Note: the PDK is modified. The flow below ran on IHP SG13G2 with a modified .lib file, in which the cells' delays, pin capacitances and power were randomly rescaled. The results are therefore not those of the original IHP SG13G2. The other PDK files (.lef, .gds, wire RC) are unchanged.

### src/rtl/writeback_arbiter_pkg.sv
// Shared constants and helpers for the writeback arbiter and its producers.
// FIFO entry layout is {dest, result}; the special flag is consumed by the write rule at enqueue.
package writeback_arbiter_pkg;

  localparam logic TRUE   = 1'b1;
  localparam logic FALSE  = 1'b0;
  localparam int   X0_IDX = 0;

  // x0 is only writable as the special register; ordinary writes to x0 are discarded.
  function automatic logic wb_write_qualify(input logic is_special, input logic dest_is_x0);
    return (is_special && dest_is_x0) || (!is_special && !dest_is_x0);
  endfunction

  function automatic int wb_entry_w(input int reg_aw, input int data_w);
    return reg_aw + data_w;
  endfunction

endpackage

### src/rtl/writeback_arbiter_wb_channel_fifo.sv
// Per-channel result FIFO: power-of-two depth, registered occupancy, synchronous flush.
module wb_channel_fifo #(
  parameter int DEPTH = 2,
  parameter int W     = 37
) (
  input  logic         clk,
  input  logic         rst_n,
  input  logic         flush_i,
  input  logic         push_i,
  input  logic         pop_i,
  input  logic [W-1:0] din_i,
  output logic [W-1:0] dout_o,
  output logic         full_o,
  output logic         empty_o
);

  localparam int PW = $clog2(DEPTH);

  logic [W-1:0]  mem_q [DEPTH];
  logic [PW-1:0] wr_q, wr_d;
  logic [PW-1:0] rd_q, rd_d;
  logic [PW:0]   cnt_q, cnt_d;
  logic          do_push;
  logic          do_pop;

  assign full_o  = (cnt_q == (PW+1)'(DEPTH));
  assign empty_o = (cnt_q == '0);
  assign do_push = push_i && !full_o && !flush_i;
  assign do_pop  = pop_i && !empty_o && !flush_i;
  assign dout_o  = mem_q[rd_q];

  // Pointers wrap naturally because DEPTH is a power of two.
  always_comb begin
    wr_d  = wr_q;
    rd_d  = rd_q;
    cnt_d = cnt_q;
    if (flush_i) begin
      wr_d  = '0;
      rd_d  = '0;
      cnt_d = '0;
    end else begin
      if (do_push) wr_d = wr_q + PW'(1);
      if (do_pop)  rd_d = rd_q + PW'(1);
      case ({do_push, do_pop})
        2'b10:   cnt_d = cnt_q + (PW+1)'(1);
        2'b01:   cnt_d = cnt_q - (PW+1)'(1);
        default: cnt_d = cnt_q;
      endcase
    end
  end

  always_ff @(posedge clk or negedge rst_n) begin
    if (!rst_n) begin
      wr_q  <= '0;
      rd_q  <= '0;
      cnt_q <= '0;
    end else begin
      wr_q  <= wr_d;
      rd_q  <= rd_d;
      cnt_q <= cnt_d;
    end
  end

  always_ff @(posedge clk) begin
    if (do_push) mem_q[wr_q] <= din_i;
  end

endmodule

### src/rtl/writeback_arbiter.sv
// Round-robin writeback arbiter: NUM_CH buffered producer channels onto regfile write port D.
// Optional decode bypass outputs are enabled by defining WB_BYPASS_EN.
module writeback_arbiter
  import writeback_arbiter_pkg::*;
#(
  parameter int NUM_CH = 2,
  parameter int DEPTH  = 2,
  parameter int DATA_W = 32,
  parameter int REG_AW = 5
) (
  input  logic                     clk,
  input  logic                     reset,
  input  logic                     enable,
  input  logic                     flush,
  input  logic [NUM_CH-1:0]        ch_valid,
  output logic [NUM_CH-1:0]        ch_ready,
  input  logic [NUM_CH-1:0]        ch_is_dest_special,
  input  logic [NUM_CH*REG_AW-1:0] ch_dest_register,
  input  logic [NUM_CH*DATA_W-1:0] ch_result,
`ifdef WB_BYPASS_EN
  output logic                     bypass_valid,
  output logic [REG_AW-1:0]        bypass_key,
  output logic [DATA_W-1:0]        bypass_value,
`endif
  output logic                     portD_enable,
  output logic [REG_AW-1:0]        portD_key,
  output logic [DATA_W-1:0]        portD_value
);

  localparam int ENTRY_W = wb_entry_w(REG_AW, DATA_W);
  localparam int RR_W    = (NUM_CH > 1) ? $clog2(NUM_CH) : 1;

  logic [NUM_CH-1:0]  full;
  logic [NUM_CH-1:0]  empty;
  logic [NUM_CH-1:0]  push;
  logic [NUM_CH-1:0]  pop;
  logic [ENTRY_W-1:0] head [NUM_CH];

  logic               grant;
  logic [RR_W-1:0]    gidx;
  logic [RR_W-1:0]    cidx;
  logic [RR_W-1:0]    rr_q, rr_d;
  logic               en_q;
  logic [REG_AW-1:0]  key_q;
  logic [DATA_W-1:0]  val_q;

  // Non-qualifying results still complete the handshake; they are just never stored.
  for (genvar i = 0; i < NUM_CH; i++) begin : g_ch
    logic [REG_AW-1:0] dest;
    assign dest    = ch_dest_register[i*REG_AW +: REG_AW];
    assign push[i] = ch_valid[i] && !full[i] &&
                     wb_write_qualify(ch_is_dest_special[i], dest == REG_AW'(X0_IDX));

    wb_channel_fifo #(
      .DEPTH (DEPTH),
      .W     (ENTRY_W)
    ) u_fifo (
      .clk     (clk),
      .rst_n   (reset),
      .flush_i (flush),
      .push_i  (push[i]),
      .pop_i   (pop[i]),
      .din_i   ({dest, ch_result[i*DATA_W +: DATA_W]}),
      .dout_o  (head[i]),
      .full_o  (full[i]),
      .empty_o (empty[i])
    );
  end

  assign ch_ready = ~full;

  always_comb begin
    grant = FALSE;
    gidx  = '0;
    cidx  = '0;
    pop   = '0;
    rr_d  = rr_q;
    if (enable && !flush) begin
      for (int k = 0; k < NUM_CH; k++) begin
        cidx = RR_W'((int'(rr_q) + k) % NUM_CH);
        if (!grant && !empty[cidx]) begin
          grant = TRUE;
          gidx  = cidx;
        end
      end
    end
    if (grant) begin
      pop[gidx] = TRUE;
      rr_d      = (int'(gidx) == NUM_CH - 1) ? '0 : gidx + RR_W'(1);
    end
    if (flush) rr_d = '0;
  end

  always_ff @(posedge clk or negedge reset) begin
    if (!reset) begin
      rr_q  <= '0;
      en_q  <= FALSE;
      key_q <= '0;
      val_q <= '0;
    end else begin
      rr_q <= rr_d;
      en_q <= grant;
      if (grant) {key_q, val_q} <= head[gidx];
    end
  end

  assign portD_enable = en_q;
  assign portD_key    = key_q;
  assign portD_value  = val_q;

`ifdef WB_BYPASS_EN
  // Same entry the regfile commits on the next edge, visible to decode this cycle.
  assign bypass_valid = grant;
  assign {bypass_key, bypass_value} = head[gidx];
`endif

endmodule

### config.mk
export PLATFORM = ihp-sg13g2
export DESIGN_NAME = writeback_arbiter
export DESIGN_NICKNAME = d
export VERILOG_FILES = /design/src/rtl/writeback_arbiter_pkg.sv /design/src/rtl/writeback_arbiter_wb_channel_fifo.sv /design/src/rtl/writeback_arbiter.sv
export SDC_FILE = /design/constraint.sdc
export NUM_CORES = 1
export LEC_CHECK = 0
export BUFFER_PORTS_ARGS = -buffer_cell sg13g2_buf_2
export CORE_MARGIN = 24
export CORE_UTILIZATION = 35
export CTS_CLUSTER_SIZE = 5
export DETAILED_ROUTE_END_ITERATION = 10
export GPL_ROUTABILITY_DRIVEN = 0
export LIB_FILES = /design/modified/sg13g2_stdcell_typ_1p20V_25C.lib
export RECOVER_POWER = 100
export SLEW_MARGIN = 0
export SYNTH_ARGS = -nofsm -noshare
export SYNTH_HDL_FRONTEND = slang
export SYNTH_SLANG_ARGS = --single-unit
### constraint.sdc
create_clock -name clk -period 2.54 [get_ports clk]
set_input_delay 0.254 -clock clk [delete_from_list [all_inputs] [get_ports clk]]
set_output_delay 0.254 -clock clk [all_outputs]
set_load 0.01 [all_outputs]
### ihp-sg13g2_excerpts/config.mk
# From ihp-sg13g2/config.mk (excerpt)
# A value set with ?= is a default, which the design's own settings replace.
export DONT_USE_CELLS += \
sg13g2_lgcp_1 \
sg13g2_sighold \
sg13g2_slgcp_1 \
sg13g2_dfrbp_2
export CORE_MARGIN ?= 17.5
export PLACE_DENSITY ?= 0.65
export MIN_ROUTING_LAYER    ?= Metal2
export MAX_ROUTING_LAYER    ?= Metal5
### ihp-sg13g2_excerpts/tech.lef
# From ihp-sg13g2/lef/sg13g2_tech.lef (excerpt)
LAYER Metal1
  TYPE ROUTING ;
  DIRECTION HORIZONTAL ;
  PITCH 0.42 ;
  WIDTH 0.16 ;
END Metal1
LAYER Metal2
  TYPE ROUTING ;
  DIRECTION VERTICAL ;
  PITCH 0.48 ;
  WIDTH 0.20 ;
END Metal2
LAYER Metal3
  TYPE ROUTING ;
  DIRECTION HORIZONTAL ;
  PITCH 0.42 ;
  WIDTH 0.20 ;
END Metal3
LAYER Metal4
  TYPE ROUTING ;
  DIRECTION VERTICAL ;
  PITCH 0.48 ;
  WIDTH 0.20 ;
END Metal4
LAYER Metal5
  TYPE ROUTING ;
  DIRECTION HORIZONTAL ;
  PITCH 0.42 ;
  WIDTH 0.20 ;
END Metal5
# From ihp-sg13g2/lef/sg13g2_stdcell.lef (excerpt)
SITE CoreSite
  CLASS CORE ;
  SIZE 0.48 BY 3.78 ;
END CoreSite
### ihp-sg13g2_excerpts/setRC.tcl
# From ihp-sg13g2/setRC.tcl (excerpt)
# kohm/um and pF/um, for estimates until the routed wires are extracted.
set_layer_rc -layer Metal2 -resistance 2.53519E-03 -capacitance 1.69121E-04
set_layer_rc -layer Metal3 -resistance 1.54329E-03 -capacitance 1.82832E-04
set_layer_rc -layer Metal4 -resistance 6.31424E-04 -capacitance 1.66454E-04
set_layer_rc -layer Metal5 -resistance 6.84051E-04 -capacitance 8.57431E-05
set_wire_rc -signal -resistance 2.07259E-03 -capacitance 1.73072E-04
set_wire_rc -clock -resistance 2.48603E-03 -capacitance 1.44812E-04
### ihp-sg13g2_excerpts/modified/cells.lib
/* modified .lib (not the original values) */
/* An excerpt, not the whole library; the values are the modified ones that the flow read. It holds,
   for a selection of cell families, the type with the most instances after synthesis (run 1). It
   also covers part of the worst setup path after synthesis (run 1). Some of that path's arcs have
   their delay table, with only the index points near the path's slews and loads. Where several
   tables fit an arc's edges, the slowest sets its delay; tables that set no delay on this path are
   left out. Further tables are examples, with their first few index points only. Other cells,
   attributes and tables are omitted. */
/* /design/modified/sg13g2_stdcell_typ_1p20V_25C.lib (modified) */
library (sg13g2_stdcell_typ_1p20V_25C) {
  delay_model : table_lookup;
  capacitive_load_unit (1,pf);
  leakage_power_unit : "1pW";
  time_unit : "1ns";
  voltage_unit : "1V";
  nom_voltage : 1.2;
  power_lut_template (POWER_7x7ds1) {
    variable_1 : input_transition_time;
    variable_2 : total_output_net_capacitance;
  }
  lu_table_template (TIMING_DELAY_7x7ds1) {
    variable_1 : input_net_transition;
    variable_2 : total_output_net_capacitance;
  }
  power_lut_template (passive_POWER_7x1ds1) {
    variable_1 : input_transition_time;
  }
  cell (sg13g2_a21oi_1) {
    area : 9.072;
    cell_leakage_power : 96.1607;
    pin (Y) {
      direction : "output";
      function : "!((A1*A2)+B1)";
      max_capacitance : 0.3;
      timing () {
        related_pin : "A1";
        timing_sense : negative_unate;
        timing_type : combinational;
        cell_rise (TIMING_DELAY_7x7ds1) {
          index_1 ("0.0186, 0.0966");
          index_2 ("0.001, 0.0234");
          values ( \
            "0.0835002, 0.318091", \
            "0.129313, 0.375868" \
          );
        }
      }
    }
    pin (A1) {
      direction : "input";
      capacitance : 0.00304406;
    }
    pin (A2) {
      direction : "input";
      capacitance : 0.00307998;
    }
    pin (B1) {
      direction : "input";
      capacitance : 0.00290707;
    }
  }
  cell (sg13g2_buf_1) {
    area : 7.2576;
    cell_leakage_power : 172.095;
    pin (X) {
      direction : "output";
      function : "A";
      max_capacitance : 0.3;
    }
    pin (A) {
      direction : "input";
      capacitance : 0.00203705;
    }
  }
  cell (sg13g2_buf_8) {
    area : 23.5872;
    pin (X) {
      direction : "output";
      function : "A";
      max_capacitance : 2.4;
      timing () {
        related_pin : "A";
        timing_sense : positive_unate;
        timing_type : combinational;
        cell_rise (TIMING_DELAY_7x7ds1) {
          index_1 ("0.0966, 0.174");
          index_2 ("0.001, 0.1872, 0.312");
          values ( \
            "0.174242, 0.311913, 0.393228", \
            "0.219993, 0.361316, 0.442457" \
          );
        }
      }
    }
    pin (A) {
      direction : "input";
      capacitance : 0.0077092;
    }
  }
  cell (sg13g2_dfrbpq_1) {
    area : 48.9888;
    cell_leakage_power : 638.145;
    pin (Q) {
      direction : "output";
      function : "IQ";
      max_capacitance : 0.3;
      timing () {
        related_pin : "CLK";
        timing_sense : non_unate;
        timing_type : rising_edge;
        cell_rise (TIMING_DELAY_7x7ds1) {
          index_1 ("0.0186, 0.0966");
          index_2 ("0.001, 0.0234");
          values ( \
            "0.254789, 0.361136", \
            "0.316029, 0.423314" \
          );
        }
      }
    }
    pin (CLK) {
      direction : "input";
      capacitance : 0.00354519;
      internal_power () {
        rise_power (passive_POWER_7x1ds1) {
          index_1 ("0.0186, 0.0966, 0.174");
          values ( \
            "0.0131457, 0.012686, 0.0127174" \
          );
        }
      }
    }
    pin (D) {
      direction : "input";
      capacitance : 0.00181711;
    }
    pin (RESET_B) {
      direction : "input";
      capacitance : 0.00651092;
    }
    ff (IQ,IQN) {
      clear : "RESET_B'";
      clocked_on : "CLK";
      next_state : "D";
    }
  }
  cell (sg13g2_inv_1) {
    area : 5.4432;
    cell_leakage_power : 57.3329;
    pin (Y) {
      direction : "output";
      function : "!(A)";
      max_capacitance : 0.3;
      timing () {
        related_pin : "A";
        timing_sense : negative_unate;
        timing_type : combinational;
        cell_rise (TIMING_DELAY_7x7ds1) {
          index_1 ("0.0186, 0.0966, 0.174");
          index_2 ("0.001, 0.0234, 0.039");
          values ( \
            "0.0335205, 0.138382, 0.208863", \
            "0.0649284, 0.207628, 0.280917", \
            "0.0806187, 0.262479, 0.344316" \
          );
        }
      }
    }
    pin (A) {
      direction : "input";
      capacitance : 0.0025807;
    }
  }
  cell (sg13g2_mux2_1) {
    area : 18.144;
    cell_leakage_power : 261.119;
    pin (X) {
      direction : "output";
      function : "(!S*A0)+(S*A1)";
      max_capacitance : 0.3;
      timing () {
        related_pin : "S";
        timing_sense : negative_unate;
        timing_type : combinational;
        when : "(A0 * !A1)";
        cell_fall (TIMING_DELAY_7x7ds1) {
          index_1 ("0.0186, 0.0966, 0.174, 0.3294");
          index_2 ("0.001, 0.0234");
          values ( \
            "0.23979, 0.354103", \
            "0.297546, 0.411735", \
            "0.33435, 0.448335", \
            "0.387143, 0.50129" \
          );
        }
      }
      internal_power () {
        related_pin : "S";
        rise_power (POWER_7x7ds1) {
          index_1 ("0.0186, 0.0966");
          index_2 ("0.001, 0.0234");
          values ( \
            "0.0122536, 0.0127674", \
            "0.0121303, 0.0126181" \
          );
        }
      }
    }
    pin (A0) {
      direction : "input";
      capacitance : 0.00266933;
    }
    pin (A1) {
      direction : "input";
      capacitance : 0.00276923;
    }
    pin (S) {
      direction : "input";
      capacitance : 0.0048483;
    }
  }
  cell (sg13g2_nand2_1) {
    area : 7.2576;
    cell_leakage_power : 103.182;
    pin (Y) {
      direction : "output";
      function : "!(A*B)";
      max_capacitance : 0.3;
      timing () {
        related_pin : "B";
        timing_sense : negative_unate;
        timing_type : combinational;
        cell_rise (TIMING_DELAY_7x7ds1) {
          index_1 ("0.0186, 0.0966");
          index_2 ("0.001, 0.0234");
          values ( \
            "0.0368059, 0.125429", \
            "0.0726089, 0.185527" \
          );
        }
      }
    }
    pin (A) {
      direction : "input";
      capacitance : 0.00265506;
    }
    pin (B) {
      direction : "input";
      capacitance : 0.00273987;
    }
  }
  cell (sg13g2_nor2b_1) {
    area : 9.072;
    cell_leakage_power : 234.464;
    pin (Y) {
      direction : "output";
      function : "!(A+!B_N)";
      max_capacitance : 0.3;
      internal_power () {
        related_pin : "B_N";
        rise_power (POWER_7x7ds1) {
          index_1 ("0.0186, 0.0966, 0.174");
          index_2 ("0.001, 0.0234");
          values ( \
            "0.00541364, 0.00562117", \
            "0.00529003, 0.00555566", \
            "0.00524865, 0.00549263" \
          );
        }
      }
    }
    pin (A) {
      direction : "input";
      capacitance : 0.00347894;
    }
    pin (B_N) {
      direction : "input";
      capacitance : 0.00269646;
    }
  }
  cell (sg13g2_nor2b_2) {
    area : 12.7008;
    pin (Y) {
      direction : "output";
      function : "!(A+!B_N)";
      max_capacitance : 0.6;
      timing () {
        related_pin : "B_N";
        timing_sense : positive_unate;
        timing_type : combinational;
        cell_rise (TIMING_DELAY_7x7ds1) {
          index_1 ("0.0966, 0.174");
          index_2 ("0.001, 0.0468");
          values ( \
            "0.169047, 0.365584", \
            "0.205654, 0.403341" \
          );
        }
      }
    }
    pin (A) {
      direction : "input";
      capacitance : 0.00674926;
    }
    pin (B_N) {
      direction : "input";
      capacitance : 0.00318976;
    }
  }
  cell (sg13g2_nor4_1) {
    area : 10.8864;
    pin (Y) {
      direction : "output";
      function : "!(A+B+C+D)";
      max_capacitance : 0.3;
      timing () {
        related_pin : "A";
        timing_sense : negative_unate;
        timing_type : combinational;
        cell_rise (TIMING_DELAY_7x7ds1) {
          index_1 ("0.0186, 0.0966");
          index_2 ("0.001, 0.0234");
          values ( \
            "0.168012, 0.554773", \
            "0.204683, 0.592576" \
          );
        }
      }
    }
    pin (A) {
      direction : "input";
      capacitance : 0.00355423;
    }
    pin (B) {
      direction : "input";
      capacitance : 0.00357357;
    }
    pin (C) {
      direction : "input";
      capacitance : 0.00353707;
    }
    pin (D) {
      direction : "input";
      capacitance : 0.00337078;
    }
  }
  cell (sg13g2_o21ai_1) {
    area : 9.072;
    cell_leakage_power : 136.771;
    pin (Y) {
      direction : "output";
      function : "!((A1+A2)*B1)";
      max_capacitance : 0.3;
      timing () {
        related_pin : "A1";
        timing_sense : negative_unate;
        timing_type : combinational;
        cell_rise (TIMING_DELAY_7x7ds1) {
          index_1 ("0.0186, 0.0966, 0.174");
          index_2 ("0.001, 0.0234, 0.039");
          values ( \
            "0.0735256, 0.24599, 0.364082", \
            "0.104883, 0.281635, 0.400039", \
            "0.125272, 0.312142, 0.430979" \
          );
        }
      }
    }
    pin (A1) {
      direction : "input";
      capacitance : 0.00293325;
    }
    pin (A2) {
      direction : "input";
      capacitance : 0.00290632;
    }
    pin (B1) {
      direction : "input";
      capacitance : 0.00279238;
    }
  }
  cell (sg13g2_or2_1) {
    area : 9.072;
    cell_leakage_power : 102.257;
    pin (X) {
      direction : "output";
      function : "(A+B)";
      max_capacitance : 0.3;
      timing () {
        related_pin : "A";
        timing_sense : positive_unate;
        timing_type : combinational;
        cell_rise (TIMING_DELAY_7x7ds1) {
          index_1 ("0.0186, 0.0966");
          index_2 ("0.001, 0.0234");
          values ( \
            "0.064258, 0.139469", \
            "0.106625, 0.182432" \
          );
        }
      }
    }
    pin (A) {
      direction : "input";
      capacitance : 0.00298719;
    }
    pin (B) {
      direction : "input";
      capacitance : 0.00277952;
    }
  }
  cell (sg13g2_tiehi) {
    area : 7.2576;
    cell_leakage_power : 78.3892;
    pin (L_HI) {
      direction : "output";
      function : "1";
    }
  }
  cell (sg13g2_xnor2_1) {
    area : 14.5152;
    cell_leakage_power : 241.511;
    pin (Y) {
      direction : "output";
      function : "!(A^B)";
      max_capacitance : 0.3;
      timing () {
        related_pin : "A";
        timing_sense : non_unate;
        timing_type : combinational;
        cell_rise (TIMING_DELAY_7x7ds1) {
          index_1 ("0.0186, 0.0966");
          index_2 ("0.001, 0.0234");
          values ( \
            "0.106072, 0.363509", \
            "0.159779, 0.426237" \
          );
        }
      }
    }
    pin (A) {
      direction : "input";
      capacitance : 0.00736454;
    }
    pin (B) {
      direction : "input";
      capacitance : 0.00666569;
    }
  }
}
Results with the modified .lib:
Cells and area after synthesis (run 1), for the excerpt's cell types
Instances and area: dfrbpq_1 (count 195, area of all instances 9552.8 um^2); mux2_1 (count 148, area of all instances 2685.3 um^2); nor2b_1 (count 64, area of all instances 580.6 um^2); a21oi_1 (count 62, area of all instances 562.5 um^2); o21ai_1 (count 57, area of all instances 517.1 um^2); nand2_1 (count 45, area of all instances 326.6 um^2); buf_1 (count 30, area of all instances 217.7 um^2); inv_1 (count 9, area of all instances 49.0 um^2); buf_8 (count 6, area of all instances 141.5 um^2); xnor2_1 (count 6, area of all instances 87.1 um^2); nor2b_2 (count 3, area of all instances 38.1 um^2); nor4_1 (count 3, area of all instances 32.7 um^2); or2_1 (count 2, area of all instances 18.1 um^2); tiehi (count 1, area of all instances 7.3 um^2); other types (16) (count 98, area of all instances 1738.2 um^2); all cells (count 729, area of all instances 16554.6 um^2).

Cell delays on the worst setup path before layout (run 1)
Ideal clock, no wire load.

Path kind: in2reg. Input arrival: 0.2540 ns.

Arc by arc: nor4_1 (arc A->Y, transitions fall->rise, input slew 0.0000 ns, fanout 1, load 0.0032 pF, cell delay 0.1980 ns); nor2b_2 (arc B_N->Y, transitions rise->rise, input slew 0.1693 ns, fanout 2, load 0.0116 pF, cell delay 0.2491 ns); mux2_1 (arc S->X, transitions rise->fall, input slew 0.0990 ns, fanout 1, load 0.0076 pF, cell delay 0.3322 ns); buf_8 (arc A->X, transitions fall->fall, input slew 0.0848 ns, fanout 6, load 0.0213 pF, cell delay 0.1894 ns); nand2_1 (arc B->Y, transitions fall->rise, input slew 0.0480 ns, fanout 1, load 0.0035 pF, cell delay 0.0611 ns); buf_4 (arc A->X, transitions rise->rise, input slew 0.0563 ns, fanout 10, load 0.0578 pF, cell delay 0.2561 ns); buf_8 (arc A->X, transitions rise->rise, input slew 0.1372 ns, fanout 10, load 0.0489 pF, cell delay 0.2342 ns); mux2_1 (arc S->X, transitions rise->fall, input slew 0.0788 ns, fanout 1, load 0.0018 pF, cell delay 0.2886 ns).

Arrival time: 2.0627 ns. Data required time: 2.3268 ns. Setup slack: 0.2641 ns.

Results with the modified .lib:
==> results of run 1 <==
synthesized netlist by cell type:
cell / count
a21o_1: 3
a21oi_1: 62
a21oi_2: 1
a221oi_1: 1
buf_1: 30
buf_16: 10
buf_2: 4
buf_4: 3
buf_8: 6
dfrbpq_1: 195
inv_1: 9
mux2_1: 148
mux2_2: 38
nand2_1: 45
nand2b_1: 18
nand3_1: 2
nand3b_1: 1
nand4_1: 3
nor2_1: 7
nor2b_1: 64
nor2b_2: 3
nor3_1: 3
nor4_1: 3
nor4_2: 2
o21ai_1: 57
or2_1: 2
or4_2: 1
tiehi: 1
xnor2_1: 6
xor2_1: 1
path summary, 6_finish.rpt:
| path | depth (start not counted) | from | end | slack, ns |
|---|---|---|---|---|
| max in group asynchronous | 4 | reset | portD_value[24] | 0.21 |
| min in group asynchronous | 2 | reset | portD_value[5] | 0.86 |
| setup / recovery | 9 | ch_dest_register[0] | g_ch[0].u_fifo.mem_q[0][5] | 0.05 |
| hold / removal | 3 | ch_dest_register[5] | g_ch[1].u_fifo.mem_q[0][32] | 0.05 |
| hold reg to reg | 2 | portD_value[16] | portD_value[16] | 0.45 |
| setup reg to reg | 7 | g_ch[1].u_fifo.cnt_q[1] | portD_value[11] | 0.21 |
logic make-up (layout without fill, tap and decap cells):
logic type                Yosys count  after routing
AOI/OAI and AO/OA                 124            124
buffers and inverters              62            364
xor gates and xnor gates            7              7
muxes                             186            186
DFF                               195            195
other                               1            148
and+or+nand+nor                   154            154
worst max-delay path: cells and delay by family:
kind,cells,cell delay (ns)
multiplexers,1,0.31
buffers and inverters,4,1.34
AND/OR/NAND/NOR,3,0.91
AO/OA/AOI/OAI,1,0.22
per-layer routing:
| layer | up-vias | track usage [%] | routed length [um] |
|---|---|---|---|
| Metal1 | 3425 | - | - |
| Metal2 | 2628 | 14.0 | 16600 |
| Metal3 | 47 | 10.1 | 14500 |
| Metal4 | 0 | 0 | 271 |
| Metal5 | - | 0 | 0 |
stage by stage:
stage	power [mW]	hold slack [ns]	utilization [%]
floorplan	7.73	0.412	-
global placement	8.38	0.429	41.7
detailed placement	8.42	0.434	41.7
CTS	12.5	0.00787	47.6
global route	12.8	0.0248	47.6
finish	12.4	0.0492	47.6
registers in the layout, summed over array words and instances, names as in the netlist:
signal,flops
rr_q,1
portD_key,5
portD_enable,1
g_ch.u_fifo.mem_q,148
portD_value,32
g_ch.u_fifo.wr_q,2
g_ch.u_fifo.rd_q,2
g_ch.u_fifo.cnt_q,4
final cells by class:
type	instances	area [um^2]	area share (%)
Timing Repair Buffer	303	3650	16.6
Multi-Input combinational cell	471	6050	27.6
Clock buffer	52	1550	7.06
Inverter	9	49.0	0.223
Sequential cell	195	9550	43.6
Tie cell	148	1070	4.90
power by group:
group | switching (mW) | internal (mW) | total (mW)
combinational | 0.600 | 1.19 | 1.79
sequential | 0.280 | 6.25 | 6.53
clock | 0.988 | 3.03 | 4.02
repair_timing:
item	4_1_cts	5_1_grt
gates resized for setup	0	9
hold buffers	72	0
endpoints found under the setup margin	14	61
pin swaps	1	4
setup buffers	1	6
gates cloned	0	0
hold endpoints to repair	142	0
cell usage in the layout, fill, tap and decap left out:
cell | Yosys | layout
a221oi_1 | 1 | 1
nand2b_1 | 18 | 18
buf_2 | 4 | 96
xnor2_1 | 6 | 6
nand3_1 | 2 | 2
buf_8 | 6 | 59
nand3b_1 | 1 | 1
mux2_2 | 38 | 38
buf_4 | 3 | 4
o21ai_1 | 57 | 57
nor3_1 | 3 | 3
nand4_1 | 3 | 3
a21oi_1 | 62 | 62
xor2_1 | 1 | 1
nor4_1 | 3 | 3
inv_1 | 9 | 9
nor2_1 | 7 | 7
a21o_1 | 3 | 3
nor2b_1 | 64 | 65
buf_1 | 30 | 103
dlygate4sd3_1 | 0 | 72
nor4_2 | 2 | 2
or4_2 | 1 | 1
a21oi_2 | 1 | 1
or2_1 | 2 | 2
nor2b_2 | 3 | 2
tiehi | 1 | 148
nand2_2 | 0 | 1
mux2_1 | 148 | 148
buf_16 | 10 | 21
dfrbpq_1 | 195 | 195
nand2_1 | 45 | 44
==> reports/qor.yml, run 1 <==
floorplan:
  nWellTaps: 0
  rows: 56
  ios: 122
  die-area_um2: 70500
  die_w_um: 265
  initial_utilization_pct: 36.0
  die_h_um: 265
  core_area_um2: 46000
synth:
  yosysWarnings: 1
  synth_top_area_share_pct: 57.7
  synth_xor_area_share_pct: 0.614
  synth-compound-area-share_pct: 6.93
  yosys.area_share.simple_pct: 8.22
  synthTopCellsByArea: "dfrbpq_1, mux2_1, mux2_2"
  yosys.area.top_type: "dfrbpq_1"
  synth_area_um2: 16600
  syn_area_per_cell_um2: 22.7
  synthCells: 729
  synth_comb_area_leader: "multiplexers"
  synthDistinctLibCells: 30
  seq_area_frac_synth_pct: 57.7
  ys_ff_latch: 195
  synthMuxAreaShare_pct: 20.8
sta:
  slew_headroom_pct: 75.3
  fin_skew_ns: 0.00985
  max_freq_ghz: 0.401
  final-setup-viol-count: 0
  setup_slack_ns: 0.0475
  final_hold_viol_count: 0
  worstMarginPinSlew_ns: 0.620
  min_period_over_period_pct: 98.1
  layout_min_cycle_time_ns: 2.49
  drv_fanout: 1
  rsz0062_at_grt: "false"
  tns_ns: 0
  slew_violations: 0
global_routing:
  antenna_found_initial: 0
  grt_pass1_wl_um: 47200
  grt_pass1_vias: 6794
  grt_max_degree: 17
  grt_usage_pct: 5.93
  overflow: 0
worst_setup_path:
  critPathMaxFanout: 7
  timing.critical_path.arrival_ns: 3.03
  cp.required_ns: 3.08
  cp_slowest_cell: "dlygate4sd3_1"
  start_kind: "primary input"
  crit_path_end_kind: "flip-flop"
  path_cells: "dlygate4sd3_1, buf_2, nor4_2, a21oi_2, nor4_2, nor2b_2, buf_8, buf_8, mux2_1"
  critPathKind: "primary input to flip-flop"
  slowest_delay_ns: 0.67
clock_tree:
  cts-root-buf: "buf_8"
  cts_max_level: 5
  insertion_delay_ns: 0.75
  clock-sinks: 195
  cts_tree: "done"
  cts_made_buffers: 49
  clk_path_buf_depth: 3
  path_clk_slew_ns: 0.06
placement:
  dp.cells: 1048
  dp_slack_ns: -0.269
  dpl_cell_area_um2: 19200
  dp_hpwl_um: 24600
  portBuffers: 121
final_layout:
  final_cell_count_no_fill: 1178
  syn_to_final_growth_pct: 32.4
  nets: 1259
  fin_area_um2: 21900
  drive_gt1_share_pct: 19.1
  fillers: 2588
  num_antenna_cells: 0
run:
  maxCapViolCount: 0
drt:
  dr_total_vias: 6100
  routed_via_density: 5.18
  antenna_left: 0
  drt-total-wl_um: 31300
  drtIter0Drc: 210
  firstDrtPassIters: 4
  drt_drc_violations_left: 0
  routedWlPerCell_um: 26.6
outcome:
  failed_checks: "max-fanout violations"
  status: "finished with violations"
power:
  power_density_nw_per_um2: 563
  max-vdd-ir-drop_v: 0.0138
  cellLeakagePower_nw: 2280
min_path:
  hold_path.class: "primary input to flip-flop"
No activity file was read; power rests on OpenSTA's default activity.
==> inputs of run 2 (changes only) <==
Settings changed: ABC_AREA set to 1.
Results with the modified .lib:
==> reports/qor.yml, run 2 <==
outcome:
  status: "finished with violations"
  failed_checks: "max-fanout violations"
final_layout:
  largest_register_ffs: 148  # unchanged
  final_common_cell: "o21ai_1"
  drive_gt1_share_pct: 11.5  # -7.6 points
  syn_to_final_growth_pct: 30.0
  final_cell_mix: "o21ai_1, nand2_1, dfrbpq_1"
  fin_area_um2: 22200  # +1.1%
  regArea_um2: 9550  # unchanged
  nets: 1630  # +29%
  num_antenna_cells: 0  # unchanged
  final_cell_count_no_fill: 1549  # +31%
  regMostFlops: "g_ch.u_fifo.mem_q"
  multiInputGateArea_um2: 5370  # -11%
  fillers: 2852  # +10%
drt:
  dr_wl_metal4_um: 350  # +29%
  routedWlPerCell_um: 23.0  # -14%
  routed_via_density: 5.05  # -2.5%
  drt-total-wl_um: 35600  # +14%
  dr_total_vias: 7823  # +28%
  drtIter0Drc: 282  # +34%
  firstDrtPassIters: 4  # unchanged
  wl_metal3_um: 17800  # +23%
  antenna_left: 0  # unchanged
  drt_drc_violations_left: 0  # unchanged
  wl_metal2_um: 17500  # +5.7%
sta:
  min_period_over_period_pct: 92.7  # -5.4 points
  worstMarginPinSlew_ns: 0.541  # -0.0796 ns
  tns_ns: 0  # unchanged
  final_hold_viol_count: 0  # unchanged
  max_freq_ghz: 0.425  # +5.8%
  layout_min_cycle_time_ns: 2.36  # -0.137 ns
  slew_headroom_pct: 78.4  # +3.2 points
  fin_skew_ns: 0.0127  # +0.00286 ns
  rsz0062_at_grt: "false"
  slew_violations: 0  # unchanged
  drv_fanout: 1  # unchanged
  final-setup-viol-count: 0  # unchanged
placement:
  dp_hpwl_um: 28500  # +16%
  dp.cells: 1420  # +35%
  portBuffers: 121  # unchanged
  dpl_cell_area_um2: 19600  # +1.9%
floorplan:
  die-area_um2: 72200  # +2.4%
  rows: 57  # +1.8%
  nWellTaps: 0  # unchanged
  die_w_um: 269  # +1.2%
  core_area_um2: 47500  # +3.1%
  die_h_um: 269  # +1.2%
  initial_utilization_pct: 35.9  # -0.057 points
  ios: 122  # unchanged
worst_setup_path:
  rr_worst_depth: 8  # +1
  critPathKind: "primary input to flip-flop"
  timing.critical_path.arrival_ns: 2.88  # -0.15 ns
  start_kind: "primary input"
  crit_path_end_kind: "flip-flop"
  cp.required_ns: 3.06  # -0.02 ns
  critPathMaxFanout: 8  # +1
clock_tree:
  clk_path_buf_depth: 3  # unchanged
  cts_max_level: 5  # unchanged
  clock-sinks: 195  # unchanged
  cts_made_buffers: 49  # unchanged
  post_cts.repair.setup_buffers: 0  # -1
  cts-root-buf: "buf_8"
  path_clk_slew_ns: 0.06  # about the same
  insertion_delay_ns: 0.76  # about the same
  cts_tree: "done"
global_routing:
  grt_pass1_wl_um: 54300  # +15%
  antenna_found_initial: 0  # unchanged
  grt_max_degree: 17  # unchanged
  grt_pass1_vias: 8226  # +21%
  grt_usage_pct: 6.51  # +0.59 points
  overflow: 0  # unchanged
power:
  cellLeakagePower_nw: 2320  # +1.7%
  max-vdd-ir-drop_v: 0.0113  # -19%
  power_density_nw_per_um2: 630  # +12%
synth:
  ys_ff_latch: 195  # unchanged
  synth.most_common_cell: "o21ai_1"
  yosysWarnings: 1  # unchanged
  synth_top_area_share_pct: 56.0  # -1.7 points
  synthCells: 1089  # +49%
  synth.top_cells.by_count: "o21ai_1, nand2_1, dfrbpq_1"
  synthTopCellsByArea: "dfrbpq_1, o21ai_1, nand2_1"
  synth_area_um2: 17000  # +3.0%
  synth-main-ff-cell: "dfrbpq_1"
  yosys.area.top_type: "dfrbpq_1"
  syn_area_per_cell_um2: 15.7  # -31%
  seq_area_frac_synth_pct: 56.0  # -1.7 points
  synthDistinctLibCells: 24  # -20%
min_path:
  worstHoldPathCells: 7  # +4
  hold_path.class: "primary input to flip-flop"
run:
  maxCapViolCount: 0  # unchanged
## run 2: changes by cell type in the layout (fill, tap and decap cells not counted), moves of 6 or more
cell | before | now
mux2_2 | 38 | 0
xnor2_1 | 6 | 0
a21oi_1 | 62 | 50
nor2b_1 | 65 | 0
buf_8 | 59 | 49
buf_1 | 103 | 139
nand2b_1 | 18 | 1
mux2_1 | 148 | 13
o21ai_1 | 57 | 276
nand2_1 | 44 | 254
inv_1 | 9 | 193
## run 2: final timing paths
kind,to,slack [ns],startpoint
setup / recovery,portD_key[1],0.18,flush
hold / removal,g_ch[1].u_fifo.cnt_q[1],0.08,ch_valid[1]
setup reg to reg,portD_key[1],0.21,g_ch[0].u_fifo.cnt_q[1]
hold reg to reg,g_ch[1].u_fifo.mem_q[1][8],0.49,g_ch[1].u_fifo.mem_q[1][8]
max in group asynchronous,portD_value[18],0.32,reset
min in group asynchronous,portD_key[2],0.96,reset
## run 2: cell families after synthesis
logic type / Yosys count / synth area share [%]
buffers and inverters: 266 / 12.4
DFF: 195 / 56.0
AOI/OAI and AO/OA: 326 / 17.3
muxes: 13 / 1.38
and+or+nand+nor: 287 / 12.7
xor gates and xnor gates: 1 / 0.0852
other: 1 / 0.0426
## run 2: per-stage QoR
stage	util [%]	setup WS (ns)	power, mW	hold WS (ns)
floorplan	-	0.694	9.02	0.397
global placement	41.2	0.218	9.97	0.442
global route	46.7	0.00782	14.6	0.119
finish	46.7	0.185	14.0	0.0848
CTS	47.1	0.234	14.2	0.00488
detailed placement	41.2	0.176	10.0	0.460
## run 2: report_power, final
group          internal [mW]  switching [mW]
sequential              7.11           0.385
clock                   3.04            1.01
combinational           1.20            1.22
total                   11.4            2.62
## run 2: per-layer routing
metal / vias up / track usage, % / part of all wire, %
Metal1: 4362 / - / -
Metal2: 3380 / 14.3 / 49
Metal3: 81 / 12.0 / 50
Metal4: 0 / 0 / 0.98
Metal5: - / 0 / 0
## run 2: critical path, stage by stage
cell and delay [ns]:
dlygate4sd3_1 0.67, buf_2 0.27, inv_4 0.07, nand2_1 0.07, inv_1 0.08, nand3_1 0.30
buf_1 0.39, buf_1 0.35, o21ai_1 0.15, a21oi_1 0.10, a21oi_1 0.18
## run 2: area by class of cell
type	count	share of cell area (%)
Clock buffer	52	6.98
Inverter	196	4.87
Multi-Input combinational cell	627	24.2
Sequential cell	195	43.1
Tie cell	148	4.85
Timing Repair Buffer	331	16.0
## run 2: what timing repair did
item                      CTS  global route
gates resized for setup     0             0
hold endpoints to repair  150             2
hold buffers               76             1
==> inputs of run 3 (changes only) <==
--- a/config.mk
+++ b/config.mk
@@ -6,5 +6,5 @@
 export NUM_CORES = 1
 export LEC_CHECK = 0
-export ABC_AREA = 1
+export ABC_AREA = 0
 export BUFFER_PORTS_ARGS = -buffer_cell sg13g2_buf_2
 export CORE_MARGIN = 24
==> constraint.sdc (replaced) <==
create_clock -name clk -period 2.54 [get_ports clk]
set_input_delay 0 -clock clk [delete_from_list [all_inputs] [get_ports clk]]
set_output_delay 0 -clock clk [all_outputs]
set_load 0.01 [all_outputs]
Results with the modified .lib:
==> reports/qor.yml, run 3 (same netlist as run 1, synthesis figures left out) <==
worst_setup_path:
  critPathKind: "primary input to flip-flop"
  timing.critical_path.arrival_ns: 2.93  # +0.05 ns
  path_buf_inv: 4  # -2
  path_cells: "dlygate4sd3_1, buf_2, nor4_2, a21oi_2, nor4_2, nor2b_2, buf_8, buf_4, mux2_1"
  path_common_cell: "nor4_2"
  critPathMaxFanout: 8  # unchanged
  cp_slowest_cell: "dlygate4sd3_1"
  cp.required_ns: 3.10  # +0.04 ns
  critPathTopFamily: "buffers and inverters"
  start_kind: "primary input"
  crit_path_end_kind: "flip-flop"
  slowest_delay_ns: 0.70  # +0.03 ns
global_routing:
  antenna_found_initial: 0  # unchanged
  grt_usage_pct: 5.93  # -0.59 points
  grt_pass1_vias: 6852  # -17%
  overflow: 0  # unchanged
  grt_pass1_wl_um: 47400  # -13%
  grt_max_degree: 17  # unchanged
final_layout:
  num_antenna_cells: 0  # unchanged
  syn_to_final_growth_pct: 30.7
  regMostFlops: "g_ch.u_fifo.mem_q"
  final_common_cell: "dfrbpq_1"
  utilization_pct: 47.0  # +0.31 points
  drive_gt1_share_pct: 18.3  # +6.8 points
  largest_register_ffs: 148  # unchanged
  fin_area_um2: 21600  # -2.4%
  nets: 1249  # -23%
  final_cell_count_no_fill: 1168  # -25%
  final_cell_mix: "dfrbpq_1, mux2_1, tiehi"
run:
  maxCapViolCount: 0  # unchanged
sta:
  setup_slack_ns: 0.173  # -0.0121 ns
  slew_headroom_pct: 76.8  # -1.6 points
  tns_ns: 0  # unchanged
  final-setup-viol-count: 0  # unchanged
  worstMarginPinSlew_ns: 0.581  # +0.0398 ns
  slew_violations: 0  # unchanged
  layout_min_cycle_time_ns: 2.37  # +0.0121 ns
  fin_skew_ns: 0.0107  # -0.00206 ns
  drv_fanout: 1  # unchanged
  rsz0062_at_grt: "true"
  max_freq_ghz: 0.422  # -0.51%
  final_hold_viol_count: 0  # unchanged
  fin_hold_ws_ns: 0.301  # +0.216 ns
  min_period_over_period_pct: 93.2  # +0.47 points
clock_tree:
  cts-root-buf: "buf_8"
  path_clk_slew_ns: 0.07  # about the same
  clk_path_buf_depth: 3  # unchanged
  cts_tree: "done"
  insertion_delay_ns: 0.76  # about the same
  clock-sinks: 195  # unchanged
  cts_max_level: 5  # unchanged
  cts_made_buffers: 49  # unchanged
floorplan:
  ios: 122  # unchanged
  rows: 56  # -1.8%
  initial_utilization_pct: 36.0  # +0.057 points
  die_w_um: 265  # -1.2%
  core_area_um2: 46000  # -3.0%
  nWellTaps: 0  # unchanged
  die-area_um2: 70500  # -2.4%
  die_h_um: 265  # -1.2%
placement:
  dp_slack_ns: 0.0622  # -0.113 ns
  dp_hpwl_um: 24200  # -15%
  portBuffers: 121  # unchanged
  dp.cells: 1033  # -27%
  dpl_cell_area_um2: 18900  # -3.2%
drt:
  routed_via_density: 5.20  # +2.9%
  routedWlPerCell_um: 26.6  # +16%
  dr_total_vias: 6070  # -22%
  drt_drc_violations_left: 0  # unchanged
  drtIter0Drc: 159  # -44%
  drt-total-wl_um: 31000  # -13%
  firstDrtPassIters: 4  # unchanged
  antenna_left: 0  # unchanged
power:
  cellLeakagePower_nw: 2270  # -1.9%
  totalPowerFinal_mw: 12.3  # -12%
  max-vdd-ir-drop_v: 0.00610  # -46%
  power_density_nw_per_um2: 570  # -9.5%
outcome:
  status: "finished with violations"
  failed_checks: "max-fanout violations"
min_path:
  hold_path.class: "primary input to flip-flop"
[run 3: final cells by class]
| class | count | area, um^2 |
|---|---|---|
| flip-flops and latches | 195 | 9550 |
| clock buffers | 52 | 1550 |
| inverters | 9 | 49.0 |
| repair buffers | 293 | 3350 |
| fillers | 2640 | 24400 |
| tie cells | 148 | 1070 |
| multi-input cells | 471 | 6060 |
[run 3: repair_timing]
action | CTS | global route
hold buffers | 82 | 0
endpoints found under the setup margin | 0 | 38
setup buffers | 0 | 1
gates resized for setup | 0 | 5
endpoints found under the hold margin | 154 | 0
[run 3: worst paths after layout]
kind | start | end | slack (ns) | cells past startpoint
max | ch_dest_register[0] | g_ch[0].u_fifo.mem_q[0][7] | 0.17 | 9
min | ch_result[22] | g_ch[0].u_fifo.mem_q[0][22] | 0.30 | 3
max reg2reg | g_ch[1].u_fifo.cnt_q[0] | g_ch[1].u_fifo.mem_q[0][34] | 0.19 | 7
min reg2reg | portD_key[3] | portD_key[3] | 0.46 | 2
max in group asynchronous | reset | portD_value[20] | 0.55 | 4
min in group asynchronous | reset | portD_value[26] | 0.72 | 2
[run 3: metal layers]
| layer | track usage (%) | routed length (um) | up-vias |
|---|---|---|---|
| Metal1 | - | - | 3423 |
| Metal2 | 14.0 | 16500 | 2622 |
| Metal3 | 10.1 | 14400 | 25 |
| Metal4 | 0.0309 | 92 | 0 |
| Metal5 | 0 | 0 | - |
[run 3: tightest hold or removal path, cell delays in order]
cell,delay [ns]
dlygate4sd3_1,0.64
buf_2,0.16
mux2_1,0.16
[run 3: power by group]
| group | internal [mW] | switching, mW | total (mW) |
|---|---|---|---|
| Combinational | 1.17 | 0.596 | 1.76 |
| Sequential | 6.25 | 0.282 | 6.54 |
| Clock | 3.04 | 0.999 | 4.04 |
| Total | 10.5 | 1.88 | 12.3 |
